[src/rtl/sram_port_arb.sv]
// Round-robin arbiter with burst lock giving NREQ requesters access to one single-port word SRAM.
// Optional wait-age preemption is compiled in with `define SRAM_ARB_AGE_EN.
module sram_port_arb #(
  parameter int NREQ     = 3,
  parameter int AW       = 14,
  parameter int DW       = 32,
  parameter int LOCK_MAX = 8,
  parameter int AGE_MAX  = 15
) (
  input  logic                   clk,
  input  logic                   rstn,
  input  logic [NREQ-1:0]        req,
  input  logic [NREQ-1:0]        lock,
  input  logic [NREQ*(DW/8)-1:0] we,
  input  logic [NREQ*AW-1:0]     addr,
  input  logic [NREQ*DW-1:0]     wdata,
  output logic [NREQ-1:0]        gnt,
  output logic [NREQ-1:0]        rvalid,
  output logic [DW-1:0]          rdata,
  output logic                   sram_cs,
  output logic [DW/8-1:0]        sram_we,
  output logic [AW-1:0]          sram_a,
  output logic [DW-1:0]          sram_di,
  input  logic [DW-1:0]          sram_do
);

  localparam int BW = DW / 8;
  localparam int PW = (NREQ > 2) ? $clog2(NREQ) : 1;
  localparam int CW = $clog2(LOCK_MAX + 1);

  if (NREQ < 2 || NREQ > 4) begin : g_bad_nreq
    $error("sram_port_arb: NREQ must be 2..4");
  end
  if (AGE_MAX < 1 || LOCK_MAX < 1) begin : g_bad_limits
    $error("sram_port_arb: AGE_MAX and LOCK_MAX must be at least 1");
  end

  logic [PW-1:0]   rr_ptr, rr_next;
  logic            lock_vld, lock_vld_next;
  logic [PW-1:0]   lock_own, lock_own_next;
  logic [CW-1:0]   lock_cnt, lock_cnt_next, cnt_inc;
  logic [NREQ-1:0] rv_q;
  logic            found, held;
  logic [PW-1:0]   win, win_inc;
  int              idx;

`ifdef SRAM_ARB_AGE_EN
  localparam int AGW = $clog2(AGE_MAX + 1);
  logic [AGW-1:0]  age_q [NREQ];
  logic [NREQ-1:0] aged;

  always_comb begin
    for (int i = 0; i < NREQ; i++) aged[i] = (age_q[i] == AGW'(AGE_MAX));
  end

  always_ff @(posedge clk) begin
    for (int i = 0; i < NREQ; i++) begin
      if (!rstn || !req[i] || gnt[i]) age_q[i] <= '0;
      else if (!aged[i])              age_q[i] <= age_q[i] + 1'b1;
    end
  end
`endif

  // Winner priority: saturated age (if built) > live lock owner > first request from rr_ptr.
  always_comb begin
    found = 1'b0;
    held  = 1'b0;
    win   = '0;
    idx   = 0;
`ifdef SRAM_ARB_AGE_EN
    for (int i = NREQ - 1; i >= 0; i--) begin
      if (aged[i]) begin
        found = 1'b1;
        win   = PW'(i);
      end
    end
`endif
    if (!found && lock_vld && req[lock_own]) begin
      found = 1'b1;
      held  = 1'b1;
      win   = lock_own;
    end
    if (!found) begin
      for (int k = 0; k < NREQ; k++) begin
        idx = int'(rr_ptr) + k;
        if (idx >= NREQ) idx = idx - NREQ;
        if (!found && req[idx]) begin
          found = 1'b1;
          win   = PW'(idx);
        end
      end
    end
    if (!rstn) begin
      found = 1'b0;
      held  = 1'b0;
    end
  end

  always_comb begin
    gnt = '0;
    if (found) gnt[win] = 1'b1;
    sram_cs = found;
    sram_a  = found ? addr[int'(win)*AW +: AW]  : '0;
    sram_we = found ? we[int'(win)*BW +: BW]    : '0;
    sram_di = found ? wdata[int'(win)*DW +: DW] : '0;
  end

  // Lock bookkeeping; the beat that reaches LOCK_MAX is granted, then rotation is forced.
  always_comb begin
    win_inc       = (win == PW'(NREQ - 1)) ? '0 : win + 1'b1;
    cnt_inc       = held ? lock_cnt + 1'b1 : CW'(1);
    rr_next       = rr_ptr;
    lock_vld_next = 1'b0;
    lock_own_next = lock_own;
    lock_cnt_next = '0;
    if (found) begin
      if (!held) rr_next = win_inc;
      if (lock[win]) begin
        if (cnt_inc >= CW'(LOCK_MAX)) begin
          rr_next = win_inc;
        end else begin
          lock_vld_next = 1'b1;
          lock_own_next = win;
          lock_cnt_next = cnt_inc;
        end
      end
    end
  end

  always_ff @(posedge clk) begin
    if (!rstn) begin
      rr_ptr   <= '0;
      lock_vld <= 1'b0;
      lock_own <= '0;
      lock_cnt <= '0;
      rv_q     <= '0;
    end else begin
      rr_ptr   <= rr_next;
      lock_vld <= lock_vld_next;
      lock_own <= lock_own_next;
      lock_cnt <= lock_cnt_next;
      rv_q     <= (|sram_we) ? '0 : gnt;
    end
  end

  // Gating with rstn keeps a read granted just before reset from returning during it.
  assign rvalid = rv_q & {NREQ{rstn}};
  assign rdata  = (|rvalid) ? sram_do : '0;

endmodule

[config.mk]
export PLATFORM = ihp-sg13g2
export DESIGN_NAME = sram_port_arb
export DESIGN_NICKNAME = d
export VERILOG_FILES = /design/src/rtl/sram_port_arb.sv
export SDC_FILE = /design/constraint.sdc
export NUM_CORES = 1
export LEC_CHECK = 0
export BUFFER_PORTS_ARGS = -buffer_cell sg13g2_buf_1
export CAP_MARGIN = 20
export CELL_PAD_IN_SITES_DETAIL_PLACEMENT = 2
export CELL_PAD_IN_SITES_GLOBAL_PLACEMENT = 2
export CORE_MARGIN = 30
export CORE_UTILIZATION = 20
export DETAILED_ROUTE_END_ITERATION = 16
export PLACE_DENSITY = 0.93
export SYNTH_ARGS = -nofsm -noshare
export SYNTH_HDL_FRONTEND = slang
export SYNTH_SLANG_ARGS = --single-unit
[constraint.sdc]
create_clock -name clk -period 1.7 [get_ports clk]
set_input_delay 0.34 -clock clk [delete_from_list [all_inputs] [get_ports clk]]
set_output_delay 0.34 -clock clk [all_outputs]
set_load 0.05 [all_outputs]
==> Yosys cells after proc, flatten, opt, wreduce, memory -nomap -nowiden <==
Index checks and enable logic that the tools add are counted.
{ "op_classes": {"multipliers": 1, "add_sub_neg": 7, "reduce_logical": 13, "shifts": 3, "muxes": 46, "magnitude_cmp": 10, "bitwise": 5, "eq_ne": 1} }
{ "ops": {"columns": ["op", "count"], "rows": [
  ["$mux 32", 8],
  ["$lt 32x4->1 const B", 3],
  ["$shiftx 96x8->32", 1],
  ["$shiftx 42x7->14", 1],
  ["$mux 1", 19],
  ["$mux 2", 9],
  ["$mux 14", 1],
  ["$shiftx 12x5->4", 1],
  ["$bmux 1 s2", 5],
  ["$mux 4", 2],
  ["$sub 3x2->4 const B", 2],
  ["$ge 3x2->1 const B", 2],
  ["$lt 2x3->1 const B", 2],
  ["$reduce_and 3->1", 2],
  ["$logic_and 1x1->1", 5],
  ["$mul 2x3->5 const B", 1],
  ["$reduce_or 5->1", 1],
  ["$add 4x1->4 const B", 1],
  ["$ge 4x4->1 const B", 1],
  ["$not 1->1", 4],
  ["$reduce_or 4->1", 1],
  ["$add 2x1->3 const B", 1],
  ["$add 2x2->3 const B", 1],
  ["$and 3x3->3", 1],
  ["other kinds (9)", 11]
]} }
{ "word_totals": {"register_bits": 12, "elab_cells": 91, "input_bits": 190} }

==> Logic depth before layout (Yosys ltp) <==
Gate-level depths: netlist of run 1.
{ "logic_depth": {"depth_word": 24, "depth_mapped": 11} }

==> Worst setup path before layout of run 1 <==
Ideal clock, no wire load.
{ "synth_timing": {"kind": "input-to-output", "from": "input req[0]", "to": "output sram_a[0]", "path_stages": 11, "n_path_buf": 5, "t_arrival_ns": 1.679, "required_ns": 1.360, "path_slack_ns": -0.319, "cell_sequence": "buf_8 -> mux2_1 -> a22oi_1 -> buf_8 -> nand3_1 -> buf_4 -> nand2_1 -> buf_8 -> buf_8 -> a221oi_1 -> nor3_1"} }
{ "synth_between": {"elab_chain_len": 19, "elab_cells_between_ends": 34, "classes_between": "1 x mul; 1 x shift; 25 x mux; 7 x reduce/logical"} }
{ "synth_rtl": {"columns": ["element", "line_no", "text"], "rows": [
  ["from (decl)", "12", "input logic [NREQ-1:0] req,"],
  ["$bmux 1 s2", "78", "if (!found && lock_vld && req[lock_own]) begin"],
  ["$mux 1 (implied by the code)", "78", null],
  ["$logic_and 1x1->1", "78", null],
  ["$mux 1", "78", null],
  ["$logic_not 1->1", "87", "if (!found && req[idx]) begin"],
  ["$logic_and 1x1->1", "87", null],
  ["$mux 1", "87", null],
  ["$mux 1", "83", "if (!found) begin"],
  ["[... 3 more ...]", null, null],
  ["$mux 1", "83", null],
  ["$logic_not 1->1", "87", null],
  ["$logic_and 1x1->1", "87", null],
  ["$mux 2", "87", null],
  ["$mux 2", "83", null],
  ["$mul 2x3->5", "103", "sram_a = found ? addr[int'(win)*AW +: AW] : '0;"],
  ["$shiftx 42x7->14", "103", null],
  ["$mux 14 *", "103", null],
  ["to (decl)", "22", "output logic [AW-1:0] sram_a,"]
]} }
Mark *: on every way between the ends. The rest lies on a longest branch, timed or not. The select of a mux whose other input is x is not followed.

==> Final worst setup path of run 1 <==
{ "layout_timing": {"from": "input req[1]", "to": "output sram_di[11]"} }
{ "layout_between": {"elab_chain_len": 18, "elab_cells_between_ends": 33, "classes_between": "1 x shift; 25 x mux; 7 x reduce/logical"} }
{ "layout_rtl": {"columns": ["element", "line_no", "text"], "rows": [
  ["$bmux 1 s2", "78", null],
  ["$mux 1 (implied by the code)", "78", null],
  ["$logic_and 1x1->1", "78", null],
  ["$mux 1", "78", null],
  ["$logic_not 1->1", "87", null],
  ["$logic_and 1x1->1", "87", null],
  ["$mux 1", "87", null],
  ["$mux 1", "83", null],
  ["[... 2 more ...]", null, null],
  ["$mux 1", "87", null],
  ["$mux 1", "83", null],
  ["$logic_not 1->1", "87", null],
  ["$logic_and 1x1->1", "87", null],
  ["$mux 2 / $mux 1 (equally long branches)", "87", null],
  ["$mux 2 / $mux 1 (equally long branches)", "83", null],
  ["$shiftx 96x8->32 / $mux 1 (equally long branches)", "105, 93", null],
  ["$mux 32 *", "105", "sram_di = found ? wdata[int'(win)*DW +: DW] : '0;"],
  ["to (decl)", "23", "output logic [DW-1:0] sram_di,"]
]} }
Marks and branches as above.

==> flow_summary_export.csv, run 1 <==
group,metric,value,unit
drt,remaining_drc_errors,0,
final_layout,drive_gt1_share,32.8,%
place,place_area,8940,um^2
die,core_area,22900,um^2
timing,fin_crit_sh,112,%
pwr,power.static_leakage,0.909,uW
worst_setup_path,cp-start-kind,"input pin",
cts,cts.sinks,12,
synth,synth.area.top_cells,"a221oi_1, and3_1, dfrbpq_1",
grt,overflow,0,
pwr,power_frac_clock,7.4,%
cts,clk_latency,130,ps
drt,wl_metal4,720,um
pwr,total_power,2690,uW
worst_setup_path,cpMaxStageDelayCell,"a22oi_1",
grt,grt_pass1_wl,40.9,mm
grt,antenna_found_initial,0,
synth,seq_area_frac_synth,12.7,%
drt,via_per_inst,5.77,
hold_path,hp-class,"register to register",
timing,worst_pin_slew,255,ps
die,dieArea,45000,um^2
pwr,ir_worst_vdd,5.78,mV
hold_path,hold_path_depth,1,
drt,drt_iter0_markers,279,
synth,synth_most_common_cell,"nor3_1",
cts,cts-root-buf,"buf_8",
timing,finalSetupTns,-8910,ps
synth,syn_avg_cell_area,11.8,um^2
synth,yosys.area.top_type,"a221oi_1",
grt,grt_pass1_vias,4578,
timing,setup_viol,52,
worst_setup_path,crit_family,"buffers and inverters",
synth,synthCells,393,
pwr,seq_power_share,16.0,%
synth,synthFlopType,"dfrbpq_1",
pwr,power.share.switching,41.7,%
synth,yosysUniqueCellTypes,34,
final_layout,fin_area,9710,um^2
die,std_cell_rows,40,
timing,slew_violations,0,
drt,wl,30.2,mm
final_layout,syn_to_final_growth,110,%
die,nWellTaps,0,
timing,slew_headroom,89.8,%
drt,drt_first_pass_iters,4,
synth,synth_top_area_share,16.6,%
drt,ant_nets,0,
worst_setup_path,worstSetupPathType,"input pin to output pin",
timing,fmax,525,MHz
drt,drt-metal2-wl,18.9,mm
cts,htreeDepth,1,
timing,drv_fanout,0,
worst_setup_path,r2r_start,"lock_own[0]",
final_layout,n_antenna_cell,0,
drt,vias,4323,
die,ios,279,
hold_path,min_to,"lock_cnt[0]",
drt,wl_metal3,10.5,mm
place,port_buffers,278,
worst_setup_path,cp_data_required_time,1360,ps
worst_setup_path,slowest_delay,160,ps
place,gp_congestion,0.611,
cts,cts_buffers,3,
worst_setup_path,reg2reg_depth,11,
drt,routedWlPerCell,40.3,um
timing,min_period,1910,ps
pwr,power_density,277,nW/um^2
grt,track_usage,8.39,%
die,die_w,212,um
run_status,violations,"setup timing",
place,dp_slack,-260,ps
worst_setup_path,rrSetupSlack,80,ps
grt,grt_max_degree,9,
hold_path,hp-start,"lock_cnt[0]",
synth,yosysWarnings,1,
place,place_hpwl,26.7,mm
die,die_h,212,um
synth,ys_seq_elements,12,
worst_setup_path,path_buf_inv,5,
timing,setup_ws,-206,ps
cts,cts_tree,"done",
run_status,outcome,"finished, violations left",
pwr,p_int,1570,uW
die,start_util,20.2,%
timing,final-hold-violation-count,0,
cts,cts.reportedPaths.clkPinSlew,30,ps
timing,rsz0062_at_grt,"yes",
pwr,comb_power_share,76.6,%
pwr,power.switching,1120,uW
job,cap_violations,0,
worst_setup_path,worstSetupEndpointType,"output pin",
worst_setup_path,path_cells,"buf_16 > mux2_1 > a22oi_1 > buf_1 > o21ai_1 > nand2_2 > buf_8 > buf_16 > a221oi_1 > nor3_2 > buf_8",
synth,yosys-top-cells-count,"nor3_1, and3_1, nor2_1",
final_layout,final_nets,941,
worst_setup_path,critical_path_arrival,1570,ps
synth,syn_area,4620,um^2
worst_setup_path,crit_fanout,8,
worst_setup_path,timing.rr.end,"rv_q[2]",
timing,clock-skew-final,2.73,ps
cts,clockBufferDepth,2,
[power groups by stage]
stage                     clock network (uW)  registers (uW)  logic (uW)
after floorplan                            0             427         988
after global placement                     0             430        1780
after detailed placement                   0             431        1840
after CTS                                201             430        1930
after global routing                     210             433        2170
final                                    200             431        2060
[metrics by stage]
step	utilization (%)	hold WS (ps)	cells
6_report	42.3	321	749
5_1_grt	42.3	345	749
4_1_cts	40.6	322	738
3_5_place_dp	39.0	316	730
3_3_place_gp	39.0	305	730
2_1_floorplan	-	284	404
[worst max path at each step]
| stage | from | to | slack [ps] | depth (start not counted) |
|---|---|---|---|---|
| after floorplan | req[1] | sram_a[10] | -110 | 11 |
| after global placement | req[2] | sram_di[7] | -160 | 11 |
| after detailed placement | req[0] | sram_di[11] | -260 | 10 |
| after CTS | req[1] | sram_di[11] | -160 | 11 |
| after global routing | req[0] | sram_di[3] | -280 | 11 |
| final | req[1] | sram_di[11] | -210 | 11 |
[state kept, by name, summed over array words and instances (netlist names)]
name      count
lock_cnt      4
rv_q          3
lock_own      2
rr_ptr        2
lock_vld      1
[cells in the final DEF, fill, tap and decap left out, types with 2 or more instances in the layout]
cell	count
o21ai_1	7
a21o_1	3
a21oi_1	6
nand3_1	7
dfrbpq_1	10
or2_1	2
buf_4	18
inv_1	11
nor3_2	50
a221oi_1	53
nand2b_1	6
buf_2	15
a22oi_1	2
buf_8	114
buf_1	243
nand2_2	4
nor2b_1	2
nor3_1	7
nand2_1	3
and3_1	54
mux2_1	3
nor2_1	21
nor2_2	33
xor2_1	2
dfrbpq_2	2
tiehi	12
nand3b_1	2
and2_1	41
buf_16	6
[metal layers]
| layer | share of wire [%] | vias up | global-route usage, % |
|---|---|---|---|
| Metal3 | 35 | 101 | 10.7 |
| Metal2 | 63 | 2067 | 24.2 |
| Metal4 | 2.4 | 0 | 0.205 |
| Metal1 | - | 2155 | - |
| Metal5 | 0 | - | 0 |
[cell families (layout without fill, tap and decap cells)]
kind of cell | Yosys count | in the layout | synth area share (%)
and+or+nand+nor | 237 | 237 | 48.9
AOI/OAI and AO/OA | 73 | 73 | 21.0
buffers and inverters | 63 | 408 | 15.0
DFF | 12 | 12 | 12.7
xor gates and xnor gates | 3 | 3 | 0.942
muxes | 3 | 3 | 1.18
other | 2 | 13 | 0.314
[timing repair]
action / in CTS / in global routing
setup buffers: 5 / 12
setup endpoints to repair: 53 / 59
hold buffers: 0 / 0
resized for setup: 32 / 50
pin swaps: 17 / 23
[layout make-up]
| cell class | count | area (um^2) |
|---|---|---|
| Timing Repair Buffer | 393 | 5050 |
| Tie cell | 13 | 94.3 |
| Clock buffer | 3 | 70.8 |
| Multi-Input combinational cell | 316 | 3830 |
| Sequential cell | 12 | 591 |
| Fill cell | 1603 | 13200 |
| Inverter | 12 | 67.1 |
Note: power is estimated with default switching activity, not from simulation.
==> run 2, diff against run 1 <==
TNS_END_PERCENT = 1   (was unset)
==> run 2 against run 1 <==
  * Clock skew is 0.94 ps lower
  * Via count is 2.1% higher
  * Register-to-register slack lost 180 ps
  * Combinational power is essentially flat
  * Hold slack better by 12 ps
  * Sequential power about the same
  * The flow still finishes with violations (setup timing)
  * Final cell count rose by 1.6%
  * Flip-flop and latch count stayed put
  * Critical path depth rose by 1
  * Core utilization up 1.0 points
  * Die area did not move
==> flow_summary_export.csv, run 2 (synthesis gave the netlist of run 1 again) <==
group,metric,value,unit
run_status,outcome,"finished, violations left",
run_status,violations,"setup timing",
timing,slew_headroom,89.7,%
final_layout,n_antenna_cell,0,
drt,via_per_inst,5.80,
timing,drv_fanout,0,
cts,clk_latency,130,ps
cts,cts_tree,"done",
pwr,power_density,273,nW/um^2
timing,min_period,1880,ps
drt,routedWlPerCell,41.9,um
grt,grt_pass1_wl,43.5,mm
die,ios,279,
cts,cts.reportedPaths.clkPinSlew,30,ps
cts,cts-root-buf,"buf_8",
drt,wl,31.9,mm
timing,fin_crit_sh,111,%
cts,cts_buffers,3,
die,die_h,212,um
grt,grt_max_degree,9,
place,dp.cells,733,
timing,rsz0062_at_grt,"yes",
timing,finalSetupTns,-7260,ps
die,die_w,212,um
final_layout,final_nets,953,
pwr,power.static_leakage,0.904,uW
worst_setup_path,path_cells,"buf_16 > and2_1 > a22oi_1 > o21ai_1 > buf_4 > nand2_2 > buf_8 > buf_16 > buf_1 > a221oi_1 > nor3_2 > buf_8",
final_layout,mostFrequentLayoutCells,"buf_1, buf_8, and3_1, a221oi_1, nor3_2",
job,cap_violations,0,
cts,cts_hold_buf,0,
worst_setup_path,slowest_delay,190,ps
worst_setup_path,crit_fanout,6,
drt,remaining_drc_errors,0,
timing,slew_violations,0,
die,nWellTaps,0,
final_layout,drive_gt1_share,33.5,%
grt,track_usage,9.05,%
die,std_cell_rows,40,
die,dieArea,45000,um^2
worst_setup_path,worstSetupPathType,"input pin to output pin",
timing,fmax,531,MHz
cts,htreeDepth,1,
drt,drt_iter0_markers,366,
grt,overflow,0,
final_layout,reg_top3,"lock_cnt: 4 flops, rv_q: 3 flops",
hold_path,hp-class,"register to register",
place,gp_congestion,0.655,
worst_setup_path,cp_data_required_time,1360,ps
grt,antenna_found_initial,0,
drt,vias,4412,
drt,ant_nets,0,
drt,drt_first_pass_iters,5,
worst_setup_path,cpMaxStageDelayCell,"a221oi_1",
cts,clockBufferDepth,2,
drt,wl_metal4,1.06,mm
final_layout,fin_util,43.3,%
timing,setup_ws,-182,ps
drt,drt-metal2-wl,16.1,mm
final_layout,layout_commonest_cell,"buf_1",
grt,grt_pass1_vias,4785,
timing,worst_pin_slew,259,ps
final_layout,fin_cells,761,
timing,clock-skew-final,1.79,ps
die,start_util,20.2,%
pwr,ir_worst_vdd,3.68,mV
worst_setup_path,worstSetupEndpointType,"output pin",
final_layout,largest_reg_flops,4,
place,port_buffers,278,
final_layout,fill_cells,1567,
final_layout,largest-register,"lock_cnt",
timing,setup_viol,59,
final_layout,syn_to_final_growth,115,%
timing,final-hold-violation-count,0,
worst_setup_path,cp-start-kind,"input pin",
die,core_area,22900,um^2
place,place_hpwl,27.9,mm
cts,cts.sinks,12,
drt,wl_metal3,14.7,mm
worst_setup_path,critical_path_arrival,1540,ps
run 2: cell types whose count changed in the layout (fill, tap and decap cells not counted):
cell,delta
buf_16,+5
dfrbpq_2,+1
buf_1,+1
buf_2,+13
a21oi_2,-1
nor3_2,+1
nor2_2,-3
nor3_1,-1
buf_4,-6
dfrbpq_1,-1
a21oi_1,+1
nor2_1,+3
buf_8,-1
run 2: final cells by class:
class / instances / area (um^2) / area share [%]
multi-input combinational: 316 / 3820 / 38.4
tie: 13 / 94.3 / 0.949
inverter: 12 / 67.1 / 0.675
timing repair buffer: 405 / 5290 / 53.2
sequential: 12 / 593 / 5.97
clock buffer: 3 / 70.8 / 0.712
run 2: critical path: cells and delay by family:
family | cells | cell delay (ps)
and+or+nand+nor | 3 | 260
AOI/OAI and AO/OA | 3 | 400
buffers and inverters | 6 | 540
run 2: where the power goes:
part / switching [uW] / internal (uW) / total [uW]
sequential: 17.9 / 414 / 432
combinational: 1050 / 1030 / 2080
clock: 71.4 / 130 / 202
run 2: metrics by stage:
stage                     total power, uW  setup slack [ps]  cell area, um^2  hold WS, ps
after floorplan                      1400              -113             5070          284
after global routing                 2840              -266             9940          351
after detailed placement             2300              -263             9060          327
after CTS                            2620              -174             9640          333
after global placement               2240              -163             9060          303
final                                2710              -182             9940          333
run 2: layer usage:
metal / part of all wire, % / global-route usage (%)
Metal5: 0.14 / 0
Metal4: 3.3 / 0.0292
Metal2: 50 / 22.2
Metal3: 46 / 14.7
run 2: path summary, 6_finish.rpt:
| check | startpoint | slack [ps] | cells after the start | end |
|---|---|---|---|---|
| worst max-delay path | req[2] | -180 | 12 | sram_di[30] |
| worst min-delay path | lock_cnt[0] | 330 | 1 | lock_cnt[0] |
| worst max register to register | lock_own[0] | -100 | 12 | rr_ptr[1] |
| worst min register to register | lock_cnt[0] | 330 | 1 | lock_cnt[0] |
run 2: timing repair:
item	in CTS	in global routing
gates cloned	0	0
gates resized for setup	54	37
pin swaps	21	25
endpoints found under the setup margin	53	61
setup buffers	22	7
==> run 3, diff against run 2 <==
CORE_ASPECT_RATIO = 1.4   (was unset)
TNS_END_PERCENT = unset   (was 1)
clock period = 2 ns   (was 1.7 ns; I/O delays follow)
==> run 3 against run 2 <==
  * Highest routed layer is now Metal4
  * Non-clock buffer count is 13 lower
  * Clock skew shrank 1.5 ps
  * Register-to-register slack better by 340 ps
  * The flow still finishes with violations (setup timing)
  * Routed wire length decreased by 5.9%
==> flow_summary_export.csv, run 3 (synthesis gave the netlist of run 1 again) <==
group,metric,value,unit
pwr,power.share.switching,40.9,%
final_layout,drive_gt1_share,27.9,%
hold_path,hp-class,"register to register",
timing,drv_fanout,0,
cts,cts.reportedPaths.clkPinSlew,30,ps
hold_path,min_to,"lock_cnt[0]",
pwr,p_int,1380,uW
pwr,power.switching,959,uW
final_layout,largest_reg_flops,4,
die,std_cell_rows,47,
worst_setup_path,reg2reg_depth,14,
drt,routedWlPerCell,40.1,um
pwr,total_power,2340,uW
hold_path,hp-start,"lock_cnt[0]",
grt,overflow,0,
worst_setup_path,critical_path_arrival,1630,ps
drt,wl,30.0,mm
pwr,power_density,250,nW/um^2
die,die_w,188,um
timing,worst_pin_slew,363,ps
final_layout,reg_top3,"lock_cnt: 4 flops, rv_q: 3 flops",
drt,drt_iter0_markers,231,
pwr,power_frac_clock,7.1,%
cts,cts-root-buf,"buf_8",
worst_setup_path,slowest_delay,160,ps
cts,htreeDepth,1,
drt,vias,4334,
final_layout,final_nets,940,
die,nWellTaps,0,
worst_setup_path,r2r_start,"lock_own[0]",
grt,antenna_found_initial,0,
place,port_buffers,278,
job,cap_violations,0,
place,dp.cells,724,
drt,drt_first_pass_iters,4,
run_status,outcome,"finished, violations left",
place,gp_congestion,0.656,
worst_setup_path,crit_fanout,8,
final_layout,mostFrequentLayoutCells,"buf_1, buf_8, and3_1, a221oi_1, nor3_2",
timing,setup_ws,-34.0,ps
die,dieArea,45200,um^2
die,ios,279,
worst_setup_path,worstSetupEndpointType,"output pin",
timing,fmax,492,MHz
timing,rsz0062_at_grt,"yes",
worst_setup_path,timing.rr.end,"rr_ptr[1]",
cts,cts_hold_buf,0,
worst_setup_path,cpMaxStageDelayCell,"a21o_1",
run_status,violations,"setup timing",
worst_setup_path,worstSetupPathType,"input pin to output pin",
final_layout,largest-register,"lock_cnt",
worst_setup_path,cp-start-kind,"input pin",
cts,cts.sinks,12,
hold_path,hold_path_depth,1,
final_layout,fin_cells,748,
die,core_area,22800,um^2
timing,slew_violations,0,
worst_setup_path,cp_data_required_time,1600,ps
cts,cts_tree,"done",
cts,cts_buffers,3,
die,start_util,20.3,%
pwr,seq_power_share,15.8,%
drt,remaining_drc_errors,0,
grt,track_usage,8.36,%
worst_setup_path,rrSetupSlack,240,ps
drt,via_per_inst,5.79,
worst_setup_path,path_common_cell,"buf_16",
timing,final-hold-violation-count,0,
final_layout,syn_to_final_growth,103,%
drt,top_layer,"Metal4",
place,place_hpwl,26.5,mm
die,die_h,240,um
drt,wl_metal4,942,um
cts,clockBufferDepth,2,
grt,grt_pass1_vias,4566,
final_layout,layout_commonest_cell,"buf_1",
drt,drt-metal2-wl,15.9,mm
timing,clock-skew-final,0.340,ps
final_layout,n_antenna_cell,0,
grt,grt_max_degree,9,
pwr,comb_power_share,77.1,%
timing,setup_viol,28,
timing,finalSetupTns,-447,ps
worst_setup_path,path_cells,"buf_16 > mux2_1 > a22oi_1 > buf_2 > o21ai_1 > buf_2 > a21o_1 > buf_8 > buf_16 > buf_16 > nor2_1 > nor3_2 > buf_8",
grt,grt_pass1_wl,40.6,mm
timing,fin_crit_sh,102,%
pwr,ir_worst_vdd,4.41,mV
pwr,power.static_leakage,0.907,uW
timing,slew_headroom,85.5,%
timing,min_period,2030,ps
cts,clk_latency,120,ps
drt,ant_nets,0,
drt,wl_metal3,13.2,mm
==> run 3: worst max path at each step <==
stage	from	end	slack (ps)	depth (start not counted)
2_1_floorplan	req[0]	sram_a[0]	70	11
3_3_place_gp	req[1]	sram_di[7]	-30	10
3_5_place_dp	req[2]	sram_a[13]	-220	13
4_1_cts	req[2]	sram_di[0]	-10	12
5_1_grt	req[0]	sram_a[13]	-130	12
6_report	req[1]	sram_we[3]	-30	13
==> run 3: timing repair <==
action	CTS	global route
pin swaps	22	36
setup buffers	17	12
resized for setup	54	62
endpoints found under the hold margin	0	0
setup endpoints to repair	51	61
==> run 3: layout make-up <==
| type | instances | area (um^2) |
|---|---|---|
| repair buffers | 392 | 4770 |
| inverters | 12 | 67.1 |
| multi-input cells | 316 | 3790 |
| fillers | 1608 | 13400 |
| flip-flops and latches | 12 | 593 |
| clock buffers | 3 | 70.8 |
| tie cells | 13 | 94.3 |
==> run 3: per-stage QoR <==
stage	area, um^2	utilization, %	setup slack, ps	hold WS (ps)
floorplan	5070	-	67.2	284
global placement	8290	36.4	-29.4	309
detailed placement	8290	36.4	-221	311
CTS	8780	38.6	-14.2	318
global route	9390	41.2	-127	334
finish	9390	41.2	-34.0	312
==> run 3: layer usage <==
metal	vias to the layer above	track usage [%]
Metal2	2086	20.9
Metal3	99	13.1
Metal1	2149	-
Metal5	-	0
Metal4	0	0.283
==> run 3: worst max-delay path: cells and delay by family <==
kind	cells	cell delay, ps
buffers and inverters	7	640
AO/OA/AOI/OAI	3	350
AND/OR/NAND/NOR	2	130
multiplexers	1	120
==> run 3: power by group through the flow <==
stage               Combinational, uW  Sequential [uW]  Clock, uW
floorplan                         824              363          0
global placement                 1460              370          0
detailed placement               1500              372          0
CTS                              1610              369        171
global route                     1900              374        178
finish                           1810              372        166
